The PDK used here is ASAP7 with modified .lib files: the timing, capacitance and power values were changed, while the .lef, .gds and wire RC files are unchanged. All results below are for the modified .lib, and differ from what the original PDK gives.

File: config.mk
export PLATFORM = asap7
export DESIGN_NAME = fetch_unit
export DESIGN_NICKNAME = d
export VERILOG_FILES = /design/src/rtl/cpu_pkg.sv /design/src/rtl/pc_incrementer.sv /design/src/rtl/fetch_unit.sv
export SDC_FILE = /design/constraint.sdc
export NUM_CORES = 1
export LEC_CHECK = 0
export BUFFER_PORTS_ARGS = -buffer_cell BUFx2_ASAP7_75t_R
export CAP_MARGIN = 20
export CORE_MARGIN = 1
export CORE_UTILIZATION = 60
export CORNER = TC
export CTS_CLUSTER_DIAMETER = 15
export DETAILED_ROUTE_END_ITERATION = 7
export PLACE_DENSITY = 0.88
export SLEW_MARGIN = 25
export SYNTH_ARGS = -nofsm -noshare
export SYNTH_HDL_FRONTEND = slang
export SYNTH_SLANG_ARGS = --single-unit
export TC_NLDM_LIB_FILES = /design/modified/asap7sc7p5t_AO_RVT_TT_nldm_211120.lib /design/modified/asap7sc7p5t_INVBUF_RVT_TT_nldm_220122.lib /design/modified/asap7sc7p5t_OA_RVT_TT_nldm_211120.lib /design/modified/asap7sc7p5t_SIMPLE_RVT_TT_nldm_211120.lib /design/modified/asap7sc7p5t_SEQ_RVT_TT_nldm_220123.lib
export TNS_END_PERCENT = 50
File: constraint.sdc
# times in ps, capacitances in fF
create_clock -name clk -period 995 [get_ports clk]
set_clock_uncertainty 10 [all_clocks]
set_input_delay 99.5 -clock clk [delete_from_list [all_inputs] [get_ports clk]]
set_output_delay 99.5 -clock clk [all_outputs]
set_load 1 [all_outputs]
File: src/rtl/cpu_pkg.sv
// cpu_pkg: definitions shared by the pipelined CPU blocks.
//   - opcode constants (top nibble of a 16-bit instruction)
//   - fetch-stage state encoding
//   - default PC increment per instruction
package cpu_pkg;

  localparam int PC_STEP_DEFAULT = 2;

  localparam logic [3:0] OP_ADD = 4'h0;
  localparam logic [3:0] OP_LDI = 4'h1;
  localparam logic [3:0] OP_BRA = 4'hC;
  localparam logic [3:0] OP_PCS = 4'hE;
  localparam logic [3:0] OP_HLT = 4'hF;

  typedef enum logic [1:0] {
    FS_REQ    = 2'd0,
    FS_WAIT   = 2'd1,
    FS_HOLD   = 2'd2,
    FS_HALTED = 2'd3
  } fetch_state_e;

endpackage

File: src/rtl/pc_incrementer.sv
// pc_incrementer: modulo-2^ADDR_W adder that advances an address by STEP.
// Ports:
//   addr_i  in  ADDR_W  address to advance
//   sum_o   out ADDR_W  addr_i + STEP, wrapping at 2^ADDR_W
module pc_incrementer #(
  parameter int ADDR_W = 16,
  parameter int STEP   = 2
) (
  input  logic [ADDR_W-1:0] addr_i,
  output logic [ADDR_W-1:0] sum_o
);

  assign sum_o = addr_i + ADDR_W'(STEP);

endmodule

File: src/rtl/fetch_unit.sv
// fetch_unit: instruction-fetch stage. Owns the PC, keeps at most one
// request outstanding to a variable-latency instruction memory, buffers a
// response that arrives under stall, and stops fetching after HLT until a
// redirect arrives.
// Ports:
//   clk, rst_n                 clock, asynchronous active-low reset
//   imem_req/imem_addr         one-cycle request pulse and its address
//   imem_valid/imem_rdata      one-cycle response strobe and instruction
//   stall, flush               hazard controls for the IF/ID register
//   redirect_valid/redirect_pc new PC from branch resolution
//   pc                         next fetch address
//   ifid_valid/instr/pc/pc_next IF/ID pipeline register contents
//   fetch_halted               HLT delivered, no further requests
module fetch_unit
  import cpu_pkg::*;
#(
  parameter int              ADDR_W     = 16,
  parameter int              INSTR_W    = 16,
  parameter int              PC_STEP    = PC_STEP_DEFAULT,
  parameter logic [ADDR_W-1:0] RESET_PC = '0,
  parameter logic [3:0]      HLT_OPCODE = OP_HLT
) (
  input  logic               clk,
  input  logic               rst_n,
  output logic               imem_req,
  output logic [ADDR_W-1:0]  imem_addr,
  input  logic               imem_valid,
  input  logic [INSTR_W-1:0] imem_rdata,
  input  logic               stall,
  input  logic               flush,
  input  logic               redirect_valid,
  input  logic [ADDR_W-1:0]  redirect_pc,
  output logic [ADDR_W-1:0]  pc,
  output logic               ifid_valid,
  output logic [INSTR_W-1:0] ifid_instr,
  output logic [ADDR_W-1:0]  ifid_pc,
  output logic [ADDR_W-1:0]  ifid_pc_next,
  output logic               fetch_halted
);

  fetch_state_e       state_q, state_d;
  logic [ADDR_W-1:0]  pc_q, pc_d;
  logic [ADDR_W-1:0]  req_pc_q, req_pc_d;
  logic               drop_pending_q, drop_pending_d;
  logic [INSTR_W-1:0] skid_instr_q, skid_instr_d;
  logic               ifid_valid_q, ifid_valid_d;
  logic [INSTR_W-1:0] ifid_instr_q, ifid_instr_d;
  logic [ADDR_W-1:0]  ifid_pc_q, ifid_pc_d;
  logic [ADDR_W-1:0]  ifid_pc_next_q, ifid_pc_next_d;

  logic [ADDR_W-1:0]  pc_plus_step;
  logic [ADDR_W-1:0]  req_pc_plus_step;
  logic               new_valid;
  logic [INSTR_W-1:0] new_instr;
  logic               resp_is_hlt;
  logic               skid_is_hlt;

  pc_incrementer #(.ADDR_W(ADDR_W), .STEP(PC_STEP)) u_pc_inc (
    .addr_i (pc_q),
    .sum_o  (pc_plus_step)
  );

  pc_incrementer #(.ADDR_W(ADDR_W), .STEP(PC_STEP)) u_ifid_inc (
    .addr_i (req_pc_q),
    .sum_o  (req_pc_plus_step)
  );

  assign resp_is_hlt = (imem_rdata[INSTR_W-1 -: 4] == HLT_OPCODE);
  assign skid_is_hlt = (skid_instr_q[INSTR_W-1 -: 4] == HLT_OPCODE);

  // rst_n gates the request so nothing is presented while reset is held,
  // yet the first request goes out in the very cycle reset is released.
  assign imem_req     = rst_n && (state_q == FS_REQ) && !drop_pending_q;
  assign imem_addr    = pc_q;
  assign pc           = pc_q;
  assign fetch_halted = (state_q == FS_HALTED);
  assign ifid_valid   = ifid_valid_q;
  assign ifid_instr   = ifid_instr_q;
  assign ifid_pc      = ifid_pc_q;
  assign ifid_pc_next = ifid_pc_next_q;

  always_comb begin
    state_d        = state_q;
    pc_d           = pc_q;
    req_pc_d       = req_pc_q;
    drop_pending_d = drop_pending_q;
    skid_instr_d   = skid_instr_q;
    new_valid      = 1'b0;
    new_instr      = imem_rdata;

    case (state_q)
      FS_REQ: begin
        req_pc_d = pc_q;
        state_d  = FS_WAIT;
        if (redirect_valid) begin
          // The request just issued is now stale; its response must be eaten.
          pc_d           = redirect_pc;
          drop_pending_d = 1'b1;
        end else begin
          pc_d = pc_plus_step;
        end
      end

      FS_WAIT: begin
        if (imem_valid) begin
          if (redirect_valid || drop_pending_q) begin
            drop_pending_d = 1'b0;
            state_d        = FS_REQ;
            if (redirect_valid) begin
              pc_d = redirect_pc;
            end
          end else if (stall) begin
            skid_instr_d = imem_rdata;
            state_d      = FS_HOLD;
          end else begin
            new_valid = 1'b1;
            new_instr = imem_rdata;
            // A flushed instruction was never delivered, so it cannot halt.
            state_d   = (resp_is_hlt && !flush) ? FS_HALTED : FS_REQ;
          end
        end else if (redirect_valid) begin
          pc_d           = redirect_pc;
          drop_pending_d = 1'b1;
        end
      end

      FS_HOLD: begin
        if (redirect_valid) begin
          pc_d    = redirect_pc;
          state_d = FS_REQ;
        end else if (!stall) begin
          new_valid = 1'b1;
          new_instr = skid_instr_q;
          state_d   = (skid_is_hlt && !flush) ? FS_HALTED : FS_REQ;
        end
      end

      FS_HALTED: begin
        if (redirect_valid) begin
          pc_d    = redirect_pc;
          state_d = FS_REQ;
        end
      end

      default: state_d = FS_REQ;
    endcase
  end

  // IF/ID: flush beats stall; without either, a cycle with no new
  // instruction becomes a bubble. req_pc_q stays frozen through HOLD, so it
  // still names the skid entry's address when the skid drains.
  always_comb begin
    ifid_valid_d   = ifid_valid_q;
    ifid_instr_d   = ifid_instr_q;
    ifid_pc_d      = ifid_pc_q;
    ifid_pc_next_d = ifid_pc_next_q;
    if (flush) begin
      ifid_valid_d = 1'b0;
    end else if (stall) begin
      ifid_valid_d = ifid_valid_q;
    end else if (new_valid) begin
      ifid_valid_d   = 1'b1;
      ifid_instr_d   = new_instr;
      ifid_pc_d      = req_pc_q;
      ifid_pc_next_d = req_pc_plus_step;
    end else begin
      ifid_valid_d = 1'b0;
    end
  end

  always_ff @(posedge clk or negedge rst_n) begin
    if (!rst_n) begin
      state_q        <= FS_REQ;
      pc_q           <= RESET_PC;
      req_pc_q       <= '0;
      drop_pending_q <= 1'b0;
      skid_instr_q   <= '0;
      ifid_valid_q   <= 1'b0;
      ifid_instr_q   <= '0;
      ifid_pc_q      <= '0;
      ifid_pc_next_q <= '0;
    end else begin
      state_q        <= state_d;
      pc_q           <= pc_d;
      req_pc_q       <= req_pc_d;
      drop_pending_q <= drop_pending_d;
      skid_instr_q   <= skid_instr_d;
      ifid_valid_q   <= ifid_valid_d;
      ifid_instr_q   <= ifid_instr_d;
      ifid_pc_q      <= ifid_pc_d;
      ifid_pc_next_q <= ifid_pc_next_d;
    end
  end

endmodule

File: asap7_excerpts/config.mk
# Some lines of asap7/config.mk
# A value set with ?= is a default, which the design's own settings replace.
export DONT_USE_CELLS          = *x1p*_ASAP7* *xp*_ASAP7*
export DONT_USE_CELLS          += SDF* ICG*
export IO_PLACER_H             ?= M4
export IO_PLACER_V             ?= M5
export PLACE_DENSITY ?= 0.60
export MIN_ROUTING_LAYER       ?= M2
export MIN_CLK_ROUTING_LAYER   ?= M4
export MAX_ROUTING_LAYER       ?= M7
File: asap7_excerpts/tech.lef
# Some lines of asap7/lef/asap7_tech_1x_201209.lef
LAYER M1
  TYPE ROUTING ;
  DIRECTION VERTICAL ;
  PITCH 0.036 ;
  WIDTH 0.018 ;
END M1
LAYER M2
  TYPE ROUTING ;
  DIRECTION HORIZONTAL ;
  WIDTH 0.018 ;
  PITCH 0.045 0.036 ;
END M2
LAYER M3
  TYPE ROUTING ;
  DIRECTION VERTICAL ;
  PITCH 0.036 ;
  WIDTH 0.018 ;
END M3
LAYER M4
  TYPE ROUTING ;
  DIRECTION HORIZONTAL ;
  PITCH 0.048 ;
  WIDTH 0.024 ;
END M4
LAYER M5
  TYPE ROUTING ;
  DIRECTION VERTICAL ;
  PITCH 0.048 ;
  WIDTH 0.024 ;
END M5
LAYER M6
  TYPE ROUTING ;
  DIRECTION HORIZONTAL ;
  PITCH 0.064 ;
  WIDTH 0.032 ;
END M6
LAYER M7
  TYPE ROUTING ;
  DIRECTION VERTICAL ;
  PITCH 0.064 ;
  WIDTH 0.032 ;
  TYPE ROUTING ;
  DIRECTION VERTICAL ;
END M7
# Some lines of asap7/lef/asap7sc7p5t_28_R_1x_220121a.lef
SITE asap7sc7p5t
  CLASS CORE ;
  SIZE 0.054 BY 0.270 ;
END asap7sc7p5t
File: asap7_excerpts/setRC.tcl
# Some lines of asap7/setRC.tcl
# kohm/um and fF/um, for estimates until the routed wires are extracted.
set_layer_rc -layer M2 -resistance 4.62311E-02 -capacitance 1.84542E-01
set_layer_rc -layer M3 -resistance 3.63251E-02 -capacitance 1.53955E-01
set_layer_rc -layer M4 -resistance 2.03083E-02 -capacitance 1.89434E-01
set_layer_rc -layer M5 -resistance 1.93005E-02 -capacitance 1.71593E-01
set_layer_rc -layer M6 -resistance 1.18619E-02 -capacitance 1.76146E-01
set_layer_rc -layer M7 -resistance 1.25311E-02 -capacitance 1.47030E-01
set_wire_rc -signal -resistance 3.23151E-02 -capacitance 1.73323E-01
set_wire_rc -clock -resistance 5.13971E-02 -capacitance 1.44549E-01
File: asap7_excerpts/modified/cells.lib
/* modified .lib: these are not the original PDK's values */
/* Excerpt of the modified library that the flow read. It holds, for a selection of cell families,
   the type with the most total area after synthesis of the first run. It also covers part of the
   worst setup path after synthesis of the first run. Some of that path's arcs have their delay
   table, with only the index points near the path's slews and loads. Where several tables fit an
   arc's edges, the slowest sets its delay; tables that set no delay on this path are left out. The
   other tables are samples, cut to their first index points. Units and nominal conditions, the same
   in each file, are given once. Other cells, attributes and tables are omitted. */
/* /design/modified/asap7sc7p5t_AO_RVT_TT_nldm_211120.lib (modified) */
library (asap7sc7p5t_AO_RVT_TT_nldm_211120) {
  delay_model : table_lookup;
  capacitive_load_unit (1,ff);
  leakage_power_unit : "1pW";
  time_unit : "1ps";
  voltage_unit : "1V";
  nom_voltage : 0.7;
  lu_table_template (delay_template_7x7_x1) {
    variable_1 : input_net_transition;
    variable_2 : total_output_net_capacitance;
  }
  cell (AO21x1_ASAP7_75t_R) {
    area : 0.08748;
    leakage_power () {
      value : 175.933;
    }
    pin (Y) {
      direction : output;
      function : "(A1 * A2) + (B)";
      max_capacitance : 46.08;
    }
    pin (A1) {
      direction : input;
      capacitance : 0.478181;
    }
    pin (A2) {
      direction : input;
      capacitance : 0.490217;
    }
    pin (B) {
      direction : input;
      capacitance : 0.490834;
    }
  }
  cell (AOI21x1_ASAP7_75t_R) {
    area : 0.11664;
    pin (Y) {
      direction : output;
      function : "(!A1 * !B) + (!A2 * !B)";
      max_capacitance : 23.04;
      timing () {
        related_pin : "B";
        timing_sense : negative_unate;
        timing_type : combinational;
        when : "(A1 * !A2)";
        cell_rise (delay_template_7x7_x1) {
          index_1 ("5, 10, 20");
          index_2 ("0.36, 0.72");
          values ( \
            "7.65773, 8.94021", \
            "8.96509, 10.2261", \
            "11.3771, 12.9461" \
          );
        }
      }
    }
    pin (A1) {
      direction : input;
      capacitance : 0.956767;
    }
    pin (A2) {
      direction : input;
      capacitance : 0.828429;
    }
    pin (B) {
      direction : input;
      capacitance : 0.975558;
    }
  }
}
/* /design/modified/asap7sc7p5t_INVBUF_RVT_TT_nldm_220122.lib (modified) */
library (asap7sc7p5t_INVBUF_RVT_TT_nldm_211120) {
  lu_table_template (delay_template_7x7_x1) {
    variable_1 : input_net_transition;
    variable_2 : total_output_net_capacitance;
  }
  cell (BUFx2_ASAP7_75t_R) {
    area : 0.0729;
    leakage_power () {
      value : 180.082;
    }
    pin (Y) {
      direction : output;
      function : "A";
      max_capacitance : 92.16;
    }
    pin (A) {
      direction : input;
      capacitance : 0.635792;
    }
  }
  cell (BUFx3_ASAP7_75t_R) {
    area : 0.08748;
    pin (Y) {
      direction : output;
      function : "A";
      max_capacitance : 92.16;
      timing () {
        related_pin : "A";
        timing_sense : positive_unate;
        timing_type : combinational;
        cell_rise (delay_template_7x7_x1) {
          index_1 ("5, 10, 20");
          index_2 ("5.76, 11.52, 23.04");
          values ( \
            "30.3107, 41.1795, 62.3935", \
            "32.7361, 43.6171, 64.816", \
            "37.2062, 47.9705, 69.1771" \
          );
        }
      }
    }
    pin (A) {
      direction : input;
      capacitance : 0.749212;
    }
  }
  cell (INVx1_ASAP7_75t_R) {
    area : 0.04374;
    leakage_power () {
      value : 66.5064;
    }
    pin (Y) {
      direction : output;
      function : "!A";
      max_capacitance : 46.08;
    }
    pin (A) {
      direction : input;
      capacitance : 0.706718;
    }
  }
  cell (INVx2_ASAP7_75t_R) {
    area : 0.05832;
    pin (Y) {
      direction : output;
      function : "!A";
      max_capacitance : 92.16;
      timing () {
        related_pin : "A";
        timing_sense : negative_unate;
        timing_type : combinational;
        cell_fall (delay_template_7x7_x1) {
          index_1 ("20, 40");
          index_2 ("5.76, 11.52");
          values ( \
            "13.399, 20.2975", \
            "17.9313, 25.7247" \
          );
        }
      }
    }
    pin (A) {
      direction : input;
      capacitance : 1.3598;
    }
  }
}
/* /design/modified/asap7sc7p5t_OA_RVT_TT_nldm_211120.lib (modified) */
library (asap7sc7p5t_OA_RVT_TT_nldm_211120) {
  lu_table_template (delay_template_7x7_x1) {
    variable_1 : input_net_transition;
    variable_2 : total_output_net_capacitance;
  }
  power_lut_template (power_template_7x7_x1) {
    variable_1 : input_transition_time;
    variable_2 : total_output_net_capacitance;
  }
  cell (OA211x2_ASAP7_75t_R) {
    area : 0.11664;
    pin (Y) {
      direction : output;
      function : "(A1 * B * C) + (A2 * B * C)";
      max_capacitance : 92.16;
      timing () {
        related_pin : "C";
        timing_sense : positive_unate;
        timing_type : combinational;
        when : "(A1 * A2 * B)";
        cell_fall (delay_template_7x7_x1) {
          index_1 ("5, 10, 20");
          index_2 ("1.44, 2.88");
          values ( \
            "46.9974, 52.1471", \
            "49.0828, 54.2625", \
            "53.4721, 58.6462" \
          );
        }
      }
    }
    pin (A1) {
      direction : input;
      capacitance : 0.463687;
    }
    pin (A2) {
      direction : input;
      capacitance : 0.491063;
    }
    pin (B) {
      direction : input;
      capacitance : 0.374121;
    }
    pin (C) {
      direction : input;
      capacitance : 0.384231;
    }
  }
  cell (OA21x2_ASAP7_75t_R) {
    area : 0.10206;
    leakage_power () {
      value : 394.765;
    }
    pin (Y) {
      direction : output;
      function : "(A1 * B) + (A2 * B)";
      max_capacitance : 92.16;
      internal_power () {
        related_pin : "B";
        when : "(!A1 * A2)";
        rise_power (power_template_7x7_x1) {
          index_1 ("5, 10, 20");
          index_2 ("1.44, 2.88, 5.76");
          values ( \
            "0.168199, 0.176327, 0.184574", \
            "0.164614, 0.172497, 0.180954", \
            "0.160561, 0.164211, 0.173396" \
          );
        }
      }
    }
    pin (A1) {
      direction : input;
      capacitance : 0.52695;
    }
    pin (A2) {
      direction : input;
      capacitance : 0.555646;
    }
    pin (B) {
      direction : input;
      capacitance : 0.544021;
    }
  }
}
/* /design/modified/asap7sc7p5t_SIMPLE_RVT_TT_nldm_211120.lib (modified) */
library (asap7sc7p5t_SIMPLE_RVT_TT_nldm_211120) {
  lu_table_template (delay_template_7x7_x1) {
    variable_1 : input_net_transition;
    variable_2 : total_output_net_capacitance;
  }
  power_lut_template (power_template_7x7_x1) {
    variable_1 : input_transition_time;
    variable_2 : total_output_net_capacitance;
  }
  cell (AND2x2_ASAP7_75t_R) {
    area : 0.08748;
    leakage_power () {
      value : 310.057;
    }
    pin (Y) {
      direction : output;
      function : "(A * B)";
      max_capacitance : 92.16;
      timing () {
        related_pin : "A";
        timing_sense : positive_unate;
        timing_type : combinational;
        cell_fall (delay_template_7x7_x1) {
          index_1 ("10, 20");
          index_2 ("1.44, 2.88");
          values ( \
            "27.3735, 31.4417", \
            "32.0287, 35.9497" \
          );
        }
      }
    }
    pin (A) {
      direction : input;
      capacitance : 0.579991;
    }
    pin (B) {
      direction : input;
      capacitance : 0.631586;
    }
  }
  cell (NAND2x1_ASAP7_75t_R) {
    area : 0.08748;
    leakage_power () {
      value : 130.467;
    }
    pin (Y) {
      direction : output;
      function : "(!A) + (!B)";
      max_capacitance : 46.08;
      timing () {
        related_pin : "A";
        timing_sense : negative_unate;
        timing_type : combinational;
        cell_rise (delay_template_7x7_x1) {
          index_1 ("5, 10, 20");
          index_2 ("0.72, 1.44");
          values ( \
            "11.9337, 15.3425", \
            "13.9064, 17.4271", \
            "18.1133, 21.5677" \
          );
        }
      }
      internal_power () {
        related_pin : "B";
        rise_power (power_template_7x7_x1) {
          index_1 ("5, 10");
          index_2 ("0.72, 1.44");
          values ( \
            "0.174506, 0.181447", \
            "0.16764, 0.173079" \
          );
        }
      }
    }
    pin (A) {
      direction : input;
      capacitance : 1.15851;
    }
    pin (B) {
      direction : input;
      capacitance : 1.15869;
    }
  }
  cell (NOR2x1_ASAP7_75t_R) {
    area : 0.08748;
    leakage_power () {
      value : 123.915;
    }
    pin (Y) {
      direction : output;
      function : "(!A * !B)";
      max_capacitance : 46.08;
      timing () {
        related_pin : "A";
        timing_sense : negative_unate;
        timing_type : combinational;
        cell_rise (delay_template_7x7_x1) {
          index_1 ("5, 10, 20");
          index_2 ("0.72, 1.44");
          values ( \
            "10.9205, 14.2217", \
            "12.6897, 16.017", \
            "15.4987, 19.2011" \
          );
        }
      }
    }
    pin (A) {
      direction : input;
      capacitance : 1.22166;
    }
    pin (B) {
      direction : input;
      capacitance : 1.24096;
    }
  }
  cell (OR3x1_ASAP7_75t_R) {
    area : 0.08748;
    leakage_power () {
      value : 123.483;
    }
    pin (Y) {
      direction : output;
      function : "(A) + (B) + (C)";
      max_capacitance : 46.08;
      timing () {
        related_pin : "A";
        timing_sense : positive_unate;
        timing_type : combinational;
        cell_rise (delay_template_7x7_x1) {
          index_1 ("5, 10, 20");
          index_2 ("0.72, 1.44");
          values ( \
            "16.7639, 20.6199", \
            "18.8753, 22.724", \
            "22.4978, 26.3558" \
          );
        }
      }
    }
    pin (A) {
      direction : input;
      capacitance : 0.573764;
    }
    pin (B) {
      direction : input;
      capacitance : 0.53647;
    }
    pin (C) {
      direction : input;
      capacitance : 0.536748;
    }
  }
  cell (TIEHIx1_ASAP7_75t_R) {
    area : 0.04374;
    leakage_power () {
      value : 1.52569;
    }
    pin (H) {
      direction : output;
      function : "1";
    }
  }
  cell (XNOR2x2_ASAP7_75t_R) {
    area : 0.16038;
    leakage_power () {
      value : 302.767;
    }
    pin (Y) {
      direction : output;
      function : "(A * B) + (!A * !B)";
      max_capacitance : 92.16;
      timing () {
        related_pin : "A";
        timing_sense : positive_unate;
        timing_type : combinational;
        when : "B";
        cell_rise (delay_template_7x7_x1) {
          index_1 ("5, 10");
          index_2 ("1.44, 2.88, 5.76");
          values ( \
            "22.3441, 26.115, 32.5908", \
            "23.5222, 27.2926, 33.7697" \
          );
        }
      }
    }
    pin (A) {
      direction : input;
      capacitance : 0.787851;
    }
    pin (B) {
      direction : input;
      capacitance : 0.761682;
    }
  }
}
/* /design/modified/asap7sc7p5t_SEQ_RVT_TT_nldm_220123.lib (modified) */
library (asap7sc7p5t_SEQ_RVT_TT_nldm_220123) {
  lu_table_template (delay_template_7x7) {
    variable_1 : input_net_transition;
    variable_2 : total_output_net_capacitance;
  }
  power_lut_template (passive_power_template_7x1) {
    variable_1 : input_transition_time;
  }
  cell (DFFASRHQNx1_ASAP7_75t_R) {
    area : 0.37908;
    leakage_power () {
      value : 577.11;
    }
    pin (QN) {
      direction : output;
      function : "IQN";
      max_capacitance : 46.08;
      timing () {
        related_pin : "CLK";
        timing_sense : non_unate;
        timing_type : rising_edge;
        cell_rise (delay_template_7x7) {
          index_1 ("5, 10, 20");
          index_2 ("0.72, 1.44");
          values ( \
            "68.2104, 75.1086", \
            "70.5042, 77.4001", \
            "74.9669, 81.8858" \
          );
        }
      }
    }
    pin (CLK) {
      direction : input;
      capacitance : 0.421238;
      internal_power () {
        when : "(!D * !RESETN * !SETN * !QN)";
        rise_power (passive_power_template_7x1) {
          index_1 ("5, 10");
          values ( \
            "0.283035, 0.279954" \
          );
        }
      }
    }
    pin (D) {
      direction : input;
      capacitance : 0.511128;
    }
    pin (RESETN) {
      direction : input;
      capacitance : 0.673209;
    }
    pin (SETN) {
      direction : input;
      capacitance : 0.9823;
    }
    ff (IQN,IQNN) {
      clear : "!SETN";
      clocked_on : "CLK";
      next_state : "!D";
      preset : "!RESETN";
    }
  }
}
# results with the modified .lib
# Cells and area after synthesis of the first run, for the excerpt's cell types
synth_cell_usage:
  columns: ["lib_cell", "count", "total_area_um2"]
  rows:
  - ["DFFASRHQNx1", 99, 37.529]
  - ["NAND2x1", 61, 5.336]
  - ["OA21x2", 37, 3.776]
  - ["AO21x1", 42, 3.674]
  - ["INVx1", 69, 3.018]
  - ["BUFx2", 29, 2.114]
  - ["OA211x2", 18, 2.100]
  - ["AOI21x1", 17, 1.983]
  - ["NOR2x1", 21, 1.837]
  - ["AND2x2", 20, 1.750]
  - ["XNOR2x2", 8, 1.283]
  - ["OR3x1", 13, 1.137]
  - ["BUFx3", 7, 0.612]
  - ["INVx2", 1, 0.058]
  - ["TIEHIx1", 1, 0.044]
  - ["types not in the excerpt (17)", 59, 7.013]
  - ["all cells", 502, 73.264]

# Cell delays on the worst setup path before layout of the first run
# Ideal clock, no wire load.
synth_path_start:
  path_type: "input port to flip-flop"
  port_arrival_ps: 99.5
synth_arcs:
  columns: ["lib_cell", "arc", "edges", "input_slew_ps", "load_cap_fF", "arc_delay_ps"]
  rows:
  - ["BUFx3", "A to Y", "rise to rise", 0.0, 6.58, 29.4]
  - ["INVx2", "A to Y", "rise to fall", 32.2, 5.90, 16.3]
  - ["AND2x2", "A to Y", "fall to fall", 19.3, 1.73, 32.5]
  - ["OA21x2", "B to Y", "fall to fall", 13.8, 1.43, 25.5]
  - ["BUFx6f", "A to Y", "fall to fall", 14.4, 6.97, 30.8]
  - ["BUFx4f", "A to Y", "fall to fall", 17.5, 5.65, 34.4]
  - ["OA211x2", "C to Y", "fall to fall", 19.6, 0.97, 51.6]
  - ["AOI21x1", "B to Y", "fall to rise", 17.8, 0.51, 11.5]
synth_path_end:
  arrival_time_ps: 331.4
  required_ps: 952.6
  slack_ps: 621.1

# results with the modified .lib
==> results of run 1 <==
[cell families (layout without fill, tap and decap cells)]
group / Yosys count / count (layout)
AND/OR/NAND/NOR: 145 / 145
AO/OA/AOI/OAI: 129 / 129
buffers and inverters: 113 / 213
flip-flops: 99 / 99
XOR/XNOR: 15 / 15
other: 1 / 99
[flip-flops by register name, summed over array words and instances (netlist names), 2 cells and up]
name and count:
ifid_instr 16, ifid_pc 16, imem_addr 16, req_pc_q 16, skid_instr_q 16, ifid_pc_next 15
state_q 2
[placed cells by master, fill, tap and decap left out, types with 8 or more instances in the layout]
cell / instances
DFFASRHQNx1: 99
AND3x1: 10
XNOR2x2: 8
INVx1: 69
AO21x1: 42
AND2x2: 20
BUFx4: 9
OAI21x1: 9
AOI21x1: 17
OA211x2: 18
NAND2x1: 61
BUFx2: 121
OA21x2: 37
NOR2x1: 21
OR3x1: 13
TIEHIx1: 99
[power breakdown]
group          total, mW  switching (mW)  internal, mW
Clock             0.0785          0.0354        0.0431
Sequential         0.252          0.0488         0.203
Combinational      0.227          0.0922         0.135
Total              0.557           0.176         0.381
[area by class of cell]
type,count,area [µm²],share of cell area (%)
tie cells,99,4.330,4.955
inverters,70,3.076,3.520
repair buffers,127,9.346,10.69
clock buffers,16,1.823,2.085
multi-input cells,289,28.96,33.13
well taps,80,2.333,2.669
flip-flops and latches,99,37.53,42.94
[Yosys cell counts (all sizes together)]
library cell / number
OA211: 18
OR3: 13
OA21: 37
XNOR2: 10
INV: 70
OR5: 3
DFFASRHQN: 99
AO31: 1
AO32: 1
AO21: 44
AND5: 1
AND2: 20
AOI21: 17
NAND2: 61
AOI22: 2
XOR2: 5
AND3: 11
OR2: 4
NOR2: 21
BUF: 43
OR4: 8
TIEHI: 1
AND4: 3
OAI21: 9
[how the worst min path moves through the flow]
stage / end / slack, ps / depth (start not counted)
3_5_place_dp: ifid_instr[2] / 62 / 1
3_3_place_gp: ifid_instr[10] / 61 / 1
2_1_floorplan: ifid_instr[0] / 59 / 1
6_report: imem_addr[5] / 7 / 2
5_1_grt: imem_addr[5] / 2 / 2
4_1_cts: imem_addr[14] / 3 / 2
[worst max-delay path, delay by kind of cell (launching register included)]
family / cells / cell delay, ps
AND/OR/NAND/NOR: 2 / 126
AO/OA/AOI/OAI: 2 / 94
flip-flops: 1 / 141
buffers and inverters: 1 / 107
[metal layers]
layer  up-vias  wire length [µm]  global-route usage [%]
M1        1890                 -                       -
M2        2693               460                   22.53
M3         364               642                   18.94
M4          68               178                   3.738
M5           0                61                   3.344
M6           0                 0                       0
M7           -                 0                       0
[per-stage QoR]
step / cell area [µm²] / setup WS (ps)
floorplan: 77.55 / 621.1
global placement: 85.42 / 466.9
detailed placement: 85.42 / 461.0
CTS: 87.25 / 484.2
global route: 87.39 / 458.2
finish: 87.39 / 473.9
==> impl_metrics.ini, run 1 <==
[run_status]
outcome = complete, no violations

[yosys]
synth-xor-area-share_pct = 3.323
yosysUniqueCellTypes = 32
synth.area.top_cells = DFFASRHQNx1 (51%), NAND2x1 (7.3%), OA21x2 (5.2%)
synth_cells = 502
ys_seq_elements = 99
ys_warn_count = 1
seq_area_frac_synth_pct = 51.22
synth-compound-area-share_pct = 18.33
synth_top_area_cell = DFFASRHQNx1
syn_area_per_cell_um2 = 0.1459
synth_comb_area_leader = compound AO/OA/AOI/OAI gates
synth.cell_area_um2 = 73.26
synthAdderAreaFrac_pct = 0
yosys.area_share.simple_pct = 17.87
synth_top_area_share_pct = 51.22

[min_path]
hold_path.class = in -> reg
hp-start = redirect_pc[5]

[global_routing]
grt_overflow = 0
grt_pass1_wl_um = 2156
grt_max_degree = 52
grt_pass1_vias = 4691
track_usage_pct = 9.796

[worst_setup_path]
crit_path_max_fanout = 36
crit_required_ps = 1057
end_kind = flip-flop
crit_slowest_cell = DFFASRHQNx1
crit_start = state_q[1]
endpoint = ifid_pc_next[12]
crit_path_start_kind = flip-flop
crit_chain = AND4x1, OA21x2, BUFx3, AND3x1, AO21x1
cp.arrival_ps = 583
critical-path-max-stage-delay_ps = 141
reg2reg_depth = 5
r2r_end = ifid_pc_next[12]
r2r-start = state_q[1]
worst-r2r-setup-slack_ps = 474
critPathKind = reg -> reg

[route]
viasPerCell = 6.429
wl_per_cell_um = 1.722
vias = 5015
first_iter_violations = 119
ant_nets = 0
firstDrtPassIters = 4
drcViolationCount = 0
finalWirelength_um = 1343

[clock_network]
ctsLongestPathBuffers = 2
cts_setup_buffers = 0
clock_latency_ps = 93
cts_tree = done
h-tree-depth = 3
clkSinkCount = 99
cts_root_buffer = BUFx4
cts.repair.resized = 0
clk_pin_slew_ps = 36
postCtsHoldBufs = 0
cts-buffers-inserted = 9

[timing]
hold_slack_ps = 7.427
finalSetupViolCount = 0
max_freq_ghz = 1.919
hold_viol = 0
slew_headroom_pct = 39.57
tightest_slew_ps = 193.4
min_period_over_period_pct = 52.38
maxSlewViolCount = 0
min_period_ps = 521.1
rsz0062_at_grt = no
setup_tns_ps = 0

[cells_and_area]
final_cell_count_no_fill = 780
final_util_pct = 73.46
n_antenna_cell = 0
num-nets-final = 733
fillers = 589
area_delta_synth_final_pct = 19.28
layout-drive-gt1-share_pct = 34.43

[placement]
placed_cells = 762
place_congestion = 0.5494
dpl.hpwl_um = 1003
io_buffers = 120

[power_and_ir_drop]
peakVddDrop_mv = 3.416
totalPowerFinal_mw = 0.5575
cellLeakagePower_nw = 96.53
power_density_nw_per_um2 = 6379

[floorplanning]
die_width_um = 13.05
placementRows = 40
core_um2 = 119.0
die_h_um = 13.05
initial_core_util_pct = 61.58
dieArea_um2 = 170.3
pin_count = 121

[flow_run]
maxCapViolations = 0
No activity file was read; power rests on OpenSTA's default activity.
==> run 2: changes to the inputs <==
--- a/config.mk
+++ b/config.mk
@@ -8,11 +8,11 @@
 export BUFFER_PORTS_ARGS = -buffer_cell BUFx2_ASAP7_75t_R
 export CAP_MARGIN = 20
 export CORE_MARGIN = 1
-export CORE_UTILIZATION = 60
+export CORE_UTILIZATION = 56
 export CORNER = TC
 export CTS_CLUSTER_DIAMETER = 15
 export DETAILED_ROUTE_END_ITERATION = 7
-export PLACE_DENSITY = 0.88
+export PLACE_DENSITY = 0.83
 export SLEW_MARGIN = 25
 export SYNTH_ARGS = -nofsm -noshare
 export SYNTH_HDL_FRONTEND = slang
==> constraint.sdc (replaced) <==
# times in ps, capacitances in fF
create_clock -name clk -period 519 [get_ports clk]
set_clock_uncertainty 10 [all_clocks]
set_input_delay 51.9 -clock clk [delete_from_list [all_inputs] [get_ports clk]]
set_output_delay 51.9 -clock clk [all_outputs]
set_load 1 [all_outputs]
# results with the modified .lib
==> impl_metrics.ini, run 2 (synthesized netlist as in run 1, its figures left out) <==
[run_status]
outcome = complete, no violations

[placement]
placed_cells = 770
place_congestion = 0.5325
io_buffers = 120
dpl.hpwl_um = 1031

[cells_and_area]
fillers = 641
layout-drive-gt1-share_pct = 41.15
final_cell_count_no_fill = 864
area_delta_synth_final_pct = 27.66
num-nets-final = 814
regArea_um2 = 37.53
multi_input_area_um2 = 28.96
final_common_cell = BUFx2
n_antenna_cell = 0
mostFrequentLayoutCells = BUFx2 (198), DFFASRHQNx1 (99), TIEHIx1 (99)

[timing]
hold_slack_ps = 6.702
finalSetupViolCount = 0
setup_tns_ps = 0
maxSlewViolCount = 0
max_freq_ghz = 2.175
rsz0062_at_grt = no
tightest_slew_ps = 212.8
min_period_over_period_pct = 88.58
min_period_ps = 459.7
hold_viol = 0
slew_headroom_pct = 33.50

[floorplanning]
dieArea_um2 = 180.6
pin_count = 121
placementRows = 42
core_um2 = 129.2
initial_core_util_pct = 56.70
die_width_um = 13.44
die_h_um = 13.44

[clock_network]
clock_latency_ps = 95
cts_tree = done
cts.repair.resized = 0
h-tree-depth = 3
clk_pin_slew_ps = 34
ctsLongestPathBuffers = 2
postCtsHoldBufs = 70
cts-buffers-inserted = 9
cts_root_buffer = BUFx4
clkSinkCount = 99
cts_setup_buffers = 0

[worst_setup_path]
cp.arrival_ps = 525
crit_path_start_kind = flip-flop
crit_family = buffers and inverters
crit_slowest_cell = DFFASRHQNx1
critPathKind = reg -> reg
end_kind = flip-flop
path_common_cell = BUFx3
critPathBufInv = 3
crit_path_max_fanout = 23
crit_required_ps = 585
critical-path-max-stage-delay_ps = 118
crit_chain = BUFx3, NAND2x1, BUFx3, OR3x1, AND3x1, AO21x1, BUFx2

[route]
viasPerCell = 6.172
finalWirelength_um = 1450
wl_per_cell_um = 1.678
vias = 5333
ant_nets = 0
firstDrtPassIters = 4
drcViolationCount = 0
first_iter_violations = 104

[min_path]
hold_path.class = in -> reg

[global_routing]
grt_pass1_vias = 5176
grt_pass1_wl_um = 2370
grt_overflow = 0
track_usage_pct = 10.22
grt_max_degree = 60

[power_and_ir_drop]
peakVddDrop_mv = 4.098
cellLeakagePower_nw = 104.7
power_density_nw_per_um2 = 11570

[flow_run]
maxCapViolations = 0
[run 2: changes by cell type in the layout (fill, tap and decap cells not counted)]
cell    change
BUFx6f      +4
BUFx4f      -4
BUFx3       +2
BUFx2      +77
BUFx5       +1
[run 2: worst paths after layout]
| check | startpoint | endpoint | slack (ps) | depth (start not counted) |
|---|---|---|---|---|
| max | state_q[1] | imem_addr[5] | 59 | 7 |
| min | imem_valid | state_q[1] | 7 | 4 |
| max reg2reg | state_q[1] | imem_addr[5] | 59 | 7 |
| min reg2reg | ifid_instr[12] | ifid_instr[12] | 58 | 1 |
| max in group asynchronous | rst_n | imem_addr[2] | 356 | 6 |
| min in group asynchronous | rst_n | skid_instr_q[3] | 15 | 4 |
[run 2: tightest hold or removal path, cell delays in order]
cell     delay (ps)
BUFx2            21
BUFx2            33
NOR2x1           20
AOI22x1          11
[run 2: routing by layer]
metal | vias to the layer above | share of wire (%) | global-route usage [%] | wire length, µm
M1 | 2050 | - | - | -
M2 | 2809 | 34 | 22.27 | 493
M3 | 393 | 50 | 20.65 | 718
M4 | 81 | 11 | 2.973 | 162
M5 | 0 | 5.2 | 4.455 | 76
M6 | 0 | 0 | 0 | 0
M7 | - | 0 | 0 | 0
[run 2: final cells by class]
class                      instances  share of cell area (%)
clock buffer                      15                   1.730
inverter                          70                   3.289
multi-input combinational        289                   30.96
sequential                        99                   40.12
tap                               84                   2.619
tie                               99                   4.630
timing repair buffer             208                   16.65
[run 2: metrics by stage]
step / worst slack [ps] / power (mW) / util [%] / instance area, µm²
after floorplan: 147.7 / 0.8075 / - / 77.55
after global placement: 89.20 / 0.9259 / 66.57 / 86.01
after detailed placement: 81.67 / 0.9339 / 66.57 / 86.01
after CTS: 63.28 / 1.083 / 71.77 / 92.73
after global routing: 46.04 / 1.121 / 72.39 / 93.53
final: 59.29 / 1.082 / 72.39 / 93.53
[run 2: power by group]
| part | total, mW | switching [mW] | internal [mW] |
|---|---|---|---|
| combinational | 0.463 | 0.186 | 0.276 |
| sequential | 0.479 | 0.0904 | 0.389 |
| clock | 0.140 | 0.0657 | 0.0746 |
| total | 1.08 | 0.342 | 0.740 |
==> run 3: changes to the inputs <==
==> constraint.sdc (replaced) <==
# times in ps, capacitances in fF
create_clock -name clk -period 423 [get_ports clk]
set_clock_uncertainty 10 [all_clocks]
set_input_delay 42.3 -clock clk [delete_from_list [all_inputs] [get_ports clk]]
set_output_delay 42.3 -clock clk [all_outputs]
set_load 1 [all_outputs]
# results with the modified .lib
==> impl_metrics.ini, run 3 (synthesized netlist as in run 1, its figures left out) <==
[run_status]
outcome = complete, no violations

[placement]
place_congestion = 0.5545
dpl.hpwl_um = 1035
io_buffers = 120
placed_cells = 784
pre_cts_ws_ps = 25.98

[min_path]
hold_path.class = in -> reg
hold_path_depth = 5
hp-start = imem_rdata[10]
min_to = ifid_instr[10]

[floorplanning]
core_um2 = 129.2
placementRows = 42
die_h_um = 13.44
die_width_um = 13.44
pin_count = 121
dieArea_um2 = 180.6
initial_core_util_pct = 56.70

[clock_network]
clock_latency_ps = 94
cts_tree = done
h-tree-depth = 3
cts-buffers-inserted = 9
clkSinkCount = 99
ctsLongestPathBuffers = 2
clk_pin_slew_ps = 37
cts_root_buffer = BUFx4

[worst_setup_path]
critPathBufInv = 2
r2r-start = state_q[0]
end_kind = flip-flop
crit_slowest_cell = DFFASRHQNx1
crit_required_ps = 487
reg2reg_depth = 7
critical-path-max-stage-delay_ps = 95
critPathKind = reg -> reg
r2r_end = imem_addr[10]
cp.arrival_ps = 476
crit_chain = BUFx3, NAND2x1, OR4x2, OR4x1, XNOR2x1, AO21x1, BUFx2
crit_path_start_kind = flip-flop
crit_family = simple AND/OR/NAND/NOR gates
crit_start = state_q[0]
crit_path_max_fanout = 10
worst-r2r-setup-slack_ps = 10

[timing]
slew_headroom_pct = 46.42
min_period_ps = 412.5
min_period_over_period_pct = 97.53
tightest_slew_ps = 171.5
finalSetupViolCount = 0
hold_viol = 0
finalWorstSetupSlack_ps = 10.45
maxSlewViolCount = 0
max_freq_ghz = 2.424
setup_tns_ps = 0

[cells_and_area]
multi_input_area_um2 = 28.97
final_common_cell = BUFx2
regArea_um2 = 37.53
num-nets-final = 855
area_delta_synth_final_pct = 32.24
fillers = 653
layout-drive-gt1-share_pct = 44.28
final_cell_count_no_fill = 906
n_antenna_cell = 0
mostFrequentLayoutCells = BUFx2 (225), DFFASRHQNx1 (99), TIEHIx1 (99)

[route]
viasPerCell = 6.349
vias = 5752
wl_per_cell_um = 1.668
dr_wl_m3_um = 757
drcViolationCount = 0
ant_nets = 0
first_iter_violations = 131
firstDrtPassIters = 3
wl_m4_um = 168
wl_m2_um = 507
finalWirelength_um = 1511

[global_routing]
grt_pass1_vias = 5202
track_usage_pct = 10.42
grt_max_degree = 77
grt_overflow = 0
grt_pass1_wl_um = 2426

[power_and_ir_drop]
cellLeakagePower_nw = 110.1
peakVddDrop_mv = 4.953
power_density_nw_per_um2 = 14290

[flow_run]
maxCapViolations = 0
run 3: changes by cell type in the layout (fill, tap and decap cells not counted), sizes merged:
cell,change
BUF,+42
run 3: area by class of cell:
class	instances	area share (%)
Tie cell	99	4.470
Tap cell	84	2.528
Sequential cell	99	38.74
Multi-Input combinational cell	289	29.90
Clock buffer	16	1.701
Inverter	70	3.175
Timing Repair Buffer	249	19.49
run 3: routing by layer:
metal / global-route usage, % / vias up / part of all wire (%)
M4: 2.907 / 80 / 11
M5: 4.316 / 0 / 5.2
M2: 23.45 / 3105 / 34
M3: 20.72 / 435 / 50
M7: 0 / - / 0
M6: 0 / 0 / 0
M1: - / 2132 / -
run 3: worst max path at each step:
stage	endpoint	slack, ps	depth (start not counted)
2_1_floorplan	ifid_pc_next[15]	52	5
3_3_place_gp	ifid_instr[0]	34	5
3_5_place_dp	req_pc_q[11]	26	3
4_1_cts	imem_addr[10]	10	6
5_1_grt	imem_addr[10]	-0.07	6
6_report	imem_addr[10]	10	7
run 3: repair_timing:
item	CTS	global route
resized for setup	0	1
hold buffers	96	8
endpoints found under the setup margin	0	1
setup buffers	0	2
endpoints found under the hold margin	75	29
run 3: power by group:
group          switching (mW)  internal [mW]
sequential             0.0841          0.477
clock                  0.0814         0.0922
combinational           0.266          0.383
run 3: metrics by stage:
stage	util, %	instance area (µm²)	hold slack, ps	power, mW
finish	74.98	96.88	5.840	1.384
global route	74.98	96.88	2.386	1.431
CTS	74.39	96.11	0.06485	1.379
detailed placement	67.69	87.47	44.69	1.177
global placement	67.69	87.47	43.49	1.165
floorplan	-	77.55	4.153	0.9908
run 3: worst min-delay path: cells and delay by family:
| family | cells | cell delay [ps] |
|---|---|---|
| buffers and inverters | 2 | 48 |
| AOI/OAI and AO/OA | 2 | 37 |
| and+or+nand+nor | 1 | 14 |
